===== config.mk =====
export PLATFORM = ihp-sg13g2
export DESIGN_NAME = keypad_scanner
export DESIGN_NICKNAME = d
export VERILOG_FILES = /design/src/rtl/keypad_pkg.sv /design/src/rtl/keypad_row_sync.sv /design/src/rtl/keypad_scanner.sv
export SDC_FILE = /design/constraint.sdc
export NUM_CORES = 1
export LEC_CHECK = 0
export BUFFER_PORTS_ARGS = -buffer_cell sg13g2_buf_2
export CAP_MARGIN = 5
export CORE_MARGIN = 20
export CORE_UTILIZATION = 50
export DETAILED_ROUTE_END_ITERATION = 10
export GPL_TIMING_DRIVEN = 0
export MAX_ROUTING_LAYER = Metal4
export PLACE_DENSITY = 0.71
export SYNTH_ARGS = -nofsm -noshare
export SYNTH_HDL_FRONTEND = slang
export SYNTH_HIERARCHICAL = 1
export SYNTH_SLANG_ARGS = --single-unit
export TNS_END_PERCENT = 20

===== constraint.sdc =====
create_clock -name clk -period 1.8 [get_ports clk]
set_input_delay 0.36 -clock clk [delete_from_list [all_inputs] [get_ports clk]]
set_output_delay 0.36 -clock clk [all_outputs]
set_load 0.05 [all_outputs]

===== src/rtl/keypad_pkg.sv =====
// Shared types and constants for the 4x4 matrix keypad scanner.
`timescale 1ns/1ps
package keypad_pkg;

  localparam int KP_ROWS = 4;
  localparam int KP_COLS = 4;
  localparam int KP_KEYS = KP_ROWS * KP_COLS;

  typedef enum logic [1:0] {
    IDLE,
    CONFIRM,
    HELD,
    RELEASE
  } kp_state_t;

  // True when exactly one bit of v is set.
  function automatic logic is_onehot(input logic [KP_KEYS-1:0] v);
    return (v != '0) && ((v & (v - KP_KEYS'(1))) == '0);
  endfunction

endpackage


===== src/rtl/keypad_row_sync.sv =====
// Two-flop synchronizer for the asynchronous keypad row lines; idles high (no key).
`timescale 1ns/1ps
module keypad_row_sync #(
  parameter int W = 4
) (
  input  logic         i_clk,
  input  logic         i_rst_n,
  input  logic [W-1:0] i_async,
  output logic [W-1:0] o_sync
);

  logic [W-1:0] r_meta;
  logic [W-1:0] r_sync;

  always_ff @(posedge i_clk or negedge i_rst_n) begin
    if (!i_rst_n) begin
      r_meta <= '1;
      r_sync <= '1;
    end else begin
      r_meta <= i_async;
      r_sync <= r_meta;
    end
  end

  assign o_sync = r_sync;

endmodule


===== src/rtl/keypad_scanner.sv =====
// 4x4 keypad scanner: column rotation, row sampling into a frame snapshot,
// and a frame-rate debounce FSM producing a held one-hot key code.
`timescale 1ns/1ps
module keypad_scanner
  import keypad_pkg::*;
#(
  parameter int SCAN_DIV        = 50000,
  parameter int DEBOUNCE_FRAMES = 4
) (
  input  logic               clk,
  input  logic               rst_n,
  input  logic [KP_ROWS-1:0] row,
  output logic [KP_COLS-1:0] col,
  output logic [KP_KEYS-1:0] onehot,
  output logic               key_valid,
  output logic               key_held
);

  localparam int              DW         = (SCAN_DIV > 1) ? $clog2(SCAN_DIV) : 1;
  localparam logic [DW-1:0]   DWELL_LAST = DW'(SCAN_DIV - 1);
  localparam logic [3:0]      DF         = 4'(DEBOUNCE_FRAMES);

  logic [DW-1:0]        r_dwell;
  logic [1:0]           r_col_idx;
  logic [KP_COLS-1:0]   r_col;
  logic [KP_KEYS-1:0]   r_snap;
  logic                 r_frame_end;
  logic [KP_ROWS-1:0]   w_row_sync;
  logic                 w_dwell_end;

  kp_state_t            r_state, w_state_next;
  logic [KP_KEYS-1:0]   r_cand, w_cand_next;
  logic [3:0]           r_cnt, w_cnt_next;
  logic [KP_KEYS-1:0]   r_onehot, w_onehot_next;
  logic                 r_valid, w_valid_next;
  logic                 r_held, w_held_next;
  logic [3:0]           w_cnt_inc;

  keypad_row_sync #(.W(KP_ROWS)) u_row_sync (
    .i_clk   (clk),
    .i_rst_n (rst_n),
    .i_async (row),
    .o_sync  (w_row_sync)
  );

  assign w_dwell_end = (r_dwell == DWELL_LAST);

  // Column drive is a registered rotating zero so the pins never glitch.
  always_ff @(posedge clk or negedge rst_n) begin
    if (!rst_n) begin
      r_dwell   <= '0;
      r_col_idx <= 2'd0;
      r_col     <= 4'b1110;
    end else if (w_dwell_end) begin
      r_dwell   <= '0;
      r_col_idx <= r_col_idx + 2'd1;
      r_col     <= {r_col[KP_COLS-2:0], r_col[KP_COLS-1]};
    end else begin
      r_dwell   <= r_dwell + DW'(1);
    end
  end

  // Snapshot bits are 1 = pressed; the frame is evaluated one cycle after column 3 lands.
  always_ff @(posedge clk or negedge rst_n) begin
    if (!rst_n) begin
      r_snap      <= '0;
      r_frame_end <= 1'b0;
    end else begin
      r_frame_end <= w_dwell_end && (r_col_idx == 2'd3);
      if (w_dwell_end)
        r_snap[{r_col_idx, 2'b00} +: KP_ROWS] <= ~w_row_sync;
    end
  end

  always_ff @(posedge clk or negedge rst_n) begin
    if (!rst_n) begin
      r_state  <= IDLE;
      r_cand   <= '0;
      r_cnt    <= 4'd0;
      r_onehot <= '0;
      r_valid  <= 1'b0;
      r_held   <= 1'b0;
    end else begin
      r_state  <= w_state_next;
      r_cand   <= w_cand_next;
      r_cnt    <= w_cnt_next;
      r_onehot <= w_onehot_next;
      r_valid  <= w_valid_next;
      r_held   <= w_held_next;
    end
  end

  assign w_cnt_inc = r_cnt + 4'd1;

  always_comb begin
    w_state_next  = r_state;
    w_cand_next   = r_cand;
    w_cnt_next    = r_cnt;
    w_onehot_next = r_onehot;
    w_valid_next  = 1'b0;
    w_held_next   = r_held;
    if (r_frame_end) begin
      unique case (r_state)
        IDLE: begin
          if (is_onehot(r_snap)) begin
            w_state_next = CONFIRM;
            w_cand_next  = r_snap;
            w_cnt_next   = 4'd1;
          end
        end
        CONFIRM: begin
          if (r_snap == r_cand) begin
            w_cnt_next = w_cnt_inc;
            if (w_cnt_inc == DF) begin
              w_state_next  = HELD;
              w_onehot_next = r_cand;
              w_valid_next  = 1'b1;
              w_held_next   = 1'b1;
              w_cnt_next    = 4'd0;
            end
          end else begin
            w_state_next = IDLE;
            w_cnt_next   = 4'd0;
          end
        end
        HELD: begin
          if (r_snap != r_cand) begin
            w_state_next = RELEASE;
            w_cnt_next   = (r_snap == '0) ? 4'd1 : 4'd0;
          end
        end
        RELEASE: begin
          if (r_snap == '0) begin
            w_cnt_next = w_cnt_inc;
            if (w_cnt_inc == DF) begin
              w_state_next = IDLE;
              w_held_next  = 1'b0;
              w_cnt_next   = 4'd0;
            end
          end else if (r_snap == r_cand) begin
            w_state_next = HELD;
            w_cnt_next   = 4'd0;
          end else begin
            // A different key while releasing never rolls over; wait for all-clear.
            w_cnt_next = 4'd0;
          end
        end
        default: w_state_next = IDLE;
      endcase
    end
  end

  assign col       = r_col;
  assign onehot    = r_onehot;
  assign key_valid = r_valid;
  assign key_held  = r_held;

endmodule

* After elaboration in Yosys (flattened, before gate mapping)
Cells that the tools add are included.
** Storage, ports and cells
- Register bits after elaboration :: 87
- Output and inout port bits :: 22
- Logic and storage cells :: 77
- Input port bits :: 6
** Cells by class
- Equality and inequality tests :: 17
- Shift operators :: 2
- Bitwise logic cells :: 2
- Reduce and logical (&&, ||, !) cells :: 12
- Add/sub/neg operators :: 5
- Muxes and demuxes :: 26
** Operators with widths (count)
- 16-bit logical NOT :: 2
- 4-bit two-way mux :: 5
- 16-bit by 1-bit adder with 16-bit output, second input constant :: 1
- 16-bit AND :: 1
- 16-bit bitwise mux :: 1
- 16-bit equality test :: 1
- 16-bit equality test, second input constant :: 1
- 16-bit two-way mux :: 1
- 16-bit != test :: 1
- 4-bit case mux with 4 select lines :: 1
- 16-bit nonzero test :: 1
- 4-bit by 6-bit variable shift with 16-bit output, first input constant :: 1
- 4-bit by 6-bit indexed part select with 16-bit output :: 1
- 16-bit by 1-bit subtractor with 16-bit output, second input constant :: 1
- 2-bit two-way mux :: 7
- 2-bit != test, second input constant :: 6
- 6-bit AND reduction :: 2
- 1-bit two-way mux :: 9
- 3-bit != test, second input constant :: 3
- 2-bit case mux with 4 select lines :: 1
- 2-bit equality test, second input constant :: 3
- 4-bit negator with 6-bit output :: 1
- 3-bit AND reduction :: 2
- 4-bit by 1-bit adder with 4-bit output, second input constant :: 1
- other kinds (9) :: 10

* Depth between registers and ports, before layout
- Word-level depth :: 6
- Mapped depth :: 9
- Gate-level depth less buffers :: 7

* Cells and area by module
Netlist, hierarchy kept.
** Modules (own cells, without submodules)
- keypad_scanner :: cells an instance 313, times used 1, area each 6607.9 sq um
- keypad_row_sync :: cells an instance 16, times used 1, area each 450.0 sq um

* Worst setup path before layout
OpenSTA, ideal clock, no wires.
- Path type :: register to register
- Start :: register r_snap[1]
- End :: register r_cand[11]
- Setup slack :: 0.387 ns
- Path buffers :: 2
- Arrival time :: 1.295 ns
- Required time :: 1.682 ns
- Cell stages (with the launch flop) :: 9
- Library setup time :: 0.118 ns
- Cells stage by stage :: dfrbpq_1 -> nor3_2 -> nand4_1 -> mux2_1 -> a221oi_1 -> nand4_1 -> buf_4 -> buf_16 -> mux2_1
** Between the ends
- Longest elaborated chain between the ends :: 5
** RTL lines
- start: declaration :: RTL line keypad_scanner.sv:26 : logic [KP_KEYS-1:0] r_snap;
- start signal: indexed assignment :: RTL line keypad_scanner.sv:71 : r_snap[{r_col_idx, 2'b00} +: KP_ROWS] <= ~w_row_sync;
- 16-bit by 1-bit subtractor with 16-bit output :: RTL line keypad_pkg.sv:18 : return (v != '0) && ((v & (v - KP_KEYS'(1))) == '0);
- 16-bit AND :: RTL line keypad_pkg.sv:18
- 16-bit logical NOT :: RTL line keypad_pkg.sv:18
- 1-bit logical AND * :: RTL line keypad_pkg.sv:18
- 3-bit AND reduction (no line) *
- end signal: assignment :: RTL line keypad_scanner.sv:85 : r_cand <= w_cand_next;
- end: declaration :: RTL line keypad_scanner.sv:32 : logic [KP_KEYS-1:0] r_cand, w_cand_next;
Mark *: on every way between the ends. The rest lies on a longest branch, timed or not.
A chain may end at the register's enable or synchronous reset.

* Final worst setup path
- Start :: register r_snap[9]
- End :: register r_cand[12]
The elaborated chain is that of the path after synthesis.

==> flow_metrics.env <==
export IMPL_placed_cell_area_um2=7430
export IMPL_synth_sequential_area_ratio_pct=60.4
export IMPL_power_ir_vdd_worst_v=0.0115
export IMPL_synthesis_nets=335
export IMPL_first_global_vias=2617
export IMPL_final_min_clock_period_ns=1.64
export IMPL_antenna_found_initial=0
export IMPL_firstDrtPassIters=4
export IMPL_floorplan_initialDensity_pct=52.5
export IMPL_grt_first_pass_wirelength_mm=16.5
export IMPL_setup_worst_path_class="flop to flop"
export IMPL_grt_setup_unrepaired="false"
export IMPL_cp_required_ns=2.01
export IMPL_tritoncts="done"
export IMPL_worst_slew_margin_rel_pct=85.8
export IMPL_maximum_number_of_pins_on_one_net_before_global_route_repair=17
export IMPL_hold_class="primary input to flop"
export IMPL_finalNetCount=407
export IMPL_ys_warn_count=4
export IMPL_clk_root_buffer_cell="sg13g2_buf_4"
export IMPL_setup_violations=0
export IMPL_drt_iter0_drc=103
export IMPL_postRouteWirelength_mm=9.99
export IMPL_clkTransAtPathRegs_ns=0.03
export IMPL_maxCapViolCount=0
export IMPL_post_synthesis_cells=329
export IMPL_hold_viol=0
export IMPL_worst_setup_path_end_kind="flop"
export IMPL_worst_r2r_cell_count=9
export IMPL_fmaxAchievable_mhz=611
export IMPL_clockBufferDepth=2
export IMPL_min_period_over_period_pct=91.0
export IMPL_pin_count=28
export IMPL_min_path_cells=2
export IMPL_biggest_area_contributors_in_the_synthesized_netlist="sg13g2_dfrbpq_1 60%, sg13g2_mux2_1 12%, sg13g2_xnor2_1 5.3%"
export IMPL_finalInstanceArea_um2=7950
export IMPL_p_leak_nw=391
export IMPL_synth_area_per_cell_um2=21.5
export IMPL_ant_nets=0
export IMPL_worst_slew_pin_transition_ns=0.355
export IMPL_worst_setup_path_start_kind="flop"
export IMPL_synth_most_common_cell="sg13g2_dfrbpq_1"
export IMPL_route_detailed_drc=0
export IMPL_yosysUniqueCellTypes=30
export IMPL_worstSkewPairLatency_ns=0.34
export IMPL_pins_over_their_fanout_limit=1
export IMPL_core_region_area_um2=13400
export IMPL_worst_clock_skew_ns=0.00860
export IMPL_routed_wire_length_per_instance_um=24.5
export IMPL_maxSlewViolCount=0
export IMPL_routed_via_count=2529
export IMPL_port_buffers=27
export IMPL_synth_cells_most_frequent="87 x sg13g2_dfrbpq_1, 46 x sg13g2_mux2_1, 27 x sg13g2_nand2_1, 26 x sg13g2_xnor2_1, 19 x sg13g2_o21ai_1"
export IMPL_cts_made_buffers=17
export IMPL_cts_max_level=4
export IMPL_violations_in_the_final_reports="max-fanout violations"
export IMPL_cp_arrival_ns=1.85
export IMPL_synthesis_area_um2=7060
export IMPL_post_route_cells_drive_above_1_share_pct=16.9
export IMPL_yosys_register_bits=87
export IMPL_powerDensity_nw_per_um2=480
export IMPL_num_antenna_cells=0
export IMPL_floorplan_tapcells=0
export IMPL_height_of_the_chip_um=159
export IMPL_fp_dieW_um=159
export IMPL_synth_area_leader_cell="sg13g2_dfrbpq_1"
export IMPL_synthToLayoutAreaGrowth_pct=12.7
export IMPL_final_hold_worst_slack_ns=0.130
export IMPL_clkSinkCount=87
export IMPL_grt_total_usage_pct=7.88
export IMPL_run_status="complete, but fails checks"
export IMPL_synthDominantCellAreaShare_pct=60.4
export IMPL_globalRoute_totalOverflow=0
export IMPL_drt_vias_per_instance=6.20
export IMPL_post_layout_total_power_w=0.00382
export IMPL_floorplan_rows=30
export IMPL_die_area_um2=25200
export IMPL_worstPathMaxFanout=8
export IMPL_synth_ff_type="sg13g2_dfrbpq_1"
export IMPL_dp_hpwl_mm=7.39
export IMPL_gp_routability_congestion=0.602
worst paths after layout:
| path | from | to | slack (ns) |
|---|---|---|---|
| min reg2reg | u_row_sync/r_meta[0]$_DFF_PN1_ | u_row_sync/o_sync[0]$_DFF_PN1_ | 0.19 |
| max in group asynchronous | rst_n | r_cand[15]$_DFFE_PN0P_ | 0.74 |
| min | row[0] | u_row_sync/r_meta[0]$_DFF_PN1_ | 0.13 |
| max reg2reg | r_snap[9]$_DFFE_PN0P_ | r_cand[12]$_DFFE_PN0P_ | 0.16 |
| max | r_snap[9]$_DFFE_PN0P_ | r_cand[12]$_DFFE_PN0P_ | 0.16 |
| min in group asynchronous | rst_n | r_dwell[14]$_DFF_PN0_ | 0.54 |
critical path, cell delays in order, from the launching register on:
cell and delay [ns]:
sg13g2_dfrbpq_1 0.23, sg13g2_nor2_1 0.15, sg13g2_nand4_1 0.18, sg13g2_mux2_1 0.16
sg13g2_a221oi_1 0.20, sg13g2_nand4_1 0.14, sg13g2_buf_4 0.13, sg13g2_buf_16 0.08
sg13g2_buf_4 0.10, sg13g2_mux2_1 0.14
report_power, final:
group	internal [W]	total [W]	switching, W
Combinational	0.00000913	0.0000408	0.0000317
Sequential	0.00261	0.00261	0.00000130
Clock	0.000685	0.00117	0.000483
cell type report:
| cell class | count | area (um2) |
|---|---|---|
| fillers | 692 | 5490 |
| flip-flops and latches | 87 | 4270 |
| multi-input cells | 209 | 2540 |
| repair buffers | 53 | 443 |
| clock buffers | 17 | 392 |
| inverters | 26 | 158 |
| plain buffers | 7 | 99.8 |
| clock inverters | 9 | 49.0 |
logic make-up (layout without fill, tap and decap cells):
kind of cell    after synthesis  count (layout)  share of synthesized area [%]
compound gates               34              34                           4.96
flops                        87              87                           60.4
simple gates                 96              96                           12.4
buf+inv                      33             112                           3.65
xor+xnor                     33              33                           6.79
mux                          46              46                           11.8
per-layer routing:
metal	vias to the layer above	GRT usage, %	routed length [um]
Metal4	0	0	126
Metal2	1140	14.5	5560
Metal3	36	8.82	4310
Metal1	1353	-	-
Metal5	-	-	0
stage by stage:
stage                     setup TNS [ns]  utilization (%)  instances  setup WS, ns
after floorplan                        0                -        329         0.387
after global placement                 0             54.3        356         0.144
after detailed placement          -0.336             55.3        374       -0.0509
after CTS                              0             58.7        401       0.00869
after global routing                   0             59.2        408        0.0227
final                                  0             59.2        408         0.163
state kept, by name, indices dropped and copies added, names as in the netlist, 2 cells and up:
name	count
r_snap	16
col	4
r_state	2
r_col_idx	2
r_dwell	16
r_cand	16
onehot	16
u_row_sync/r_meta	4
u_row_sync/o_sync	4
r_cnt	4
placed cells by master (no fill, tap or decap), drive strengths merged:
cell	instances
nand3	13
buf	77
xnor2	26
nor2b	1
a221oi	2
inv	35
dfrbpq	87
a22oi	3
and4	1
nor4	3
nand2b	1
a21o	7
nand2	27
nand3b	3
and3	2
nand4	11
nor3	10
nor2	18
xor2	7
o21ai	19
or3	1
a21oi	3
and2	5
mux2	46
timing repair:
action                                  in CTS  in global routing
gates resized for setup                      2                  7
setup buffers                                1                  7
hold buffers                                 0                  0
gates cloned                                 0                  0
endpoints found under the setup margin      14                 14
pin swaps                                    2                  6
Power figures use the tool's default switching activity.
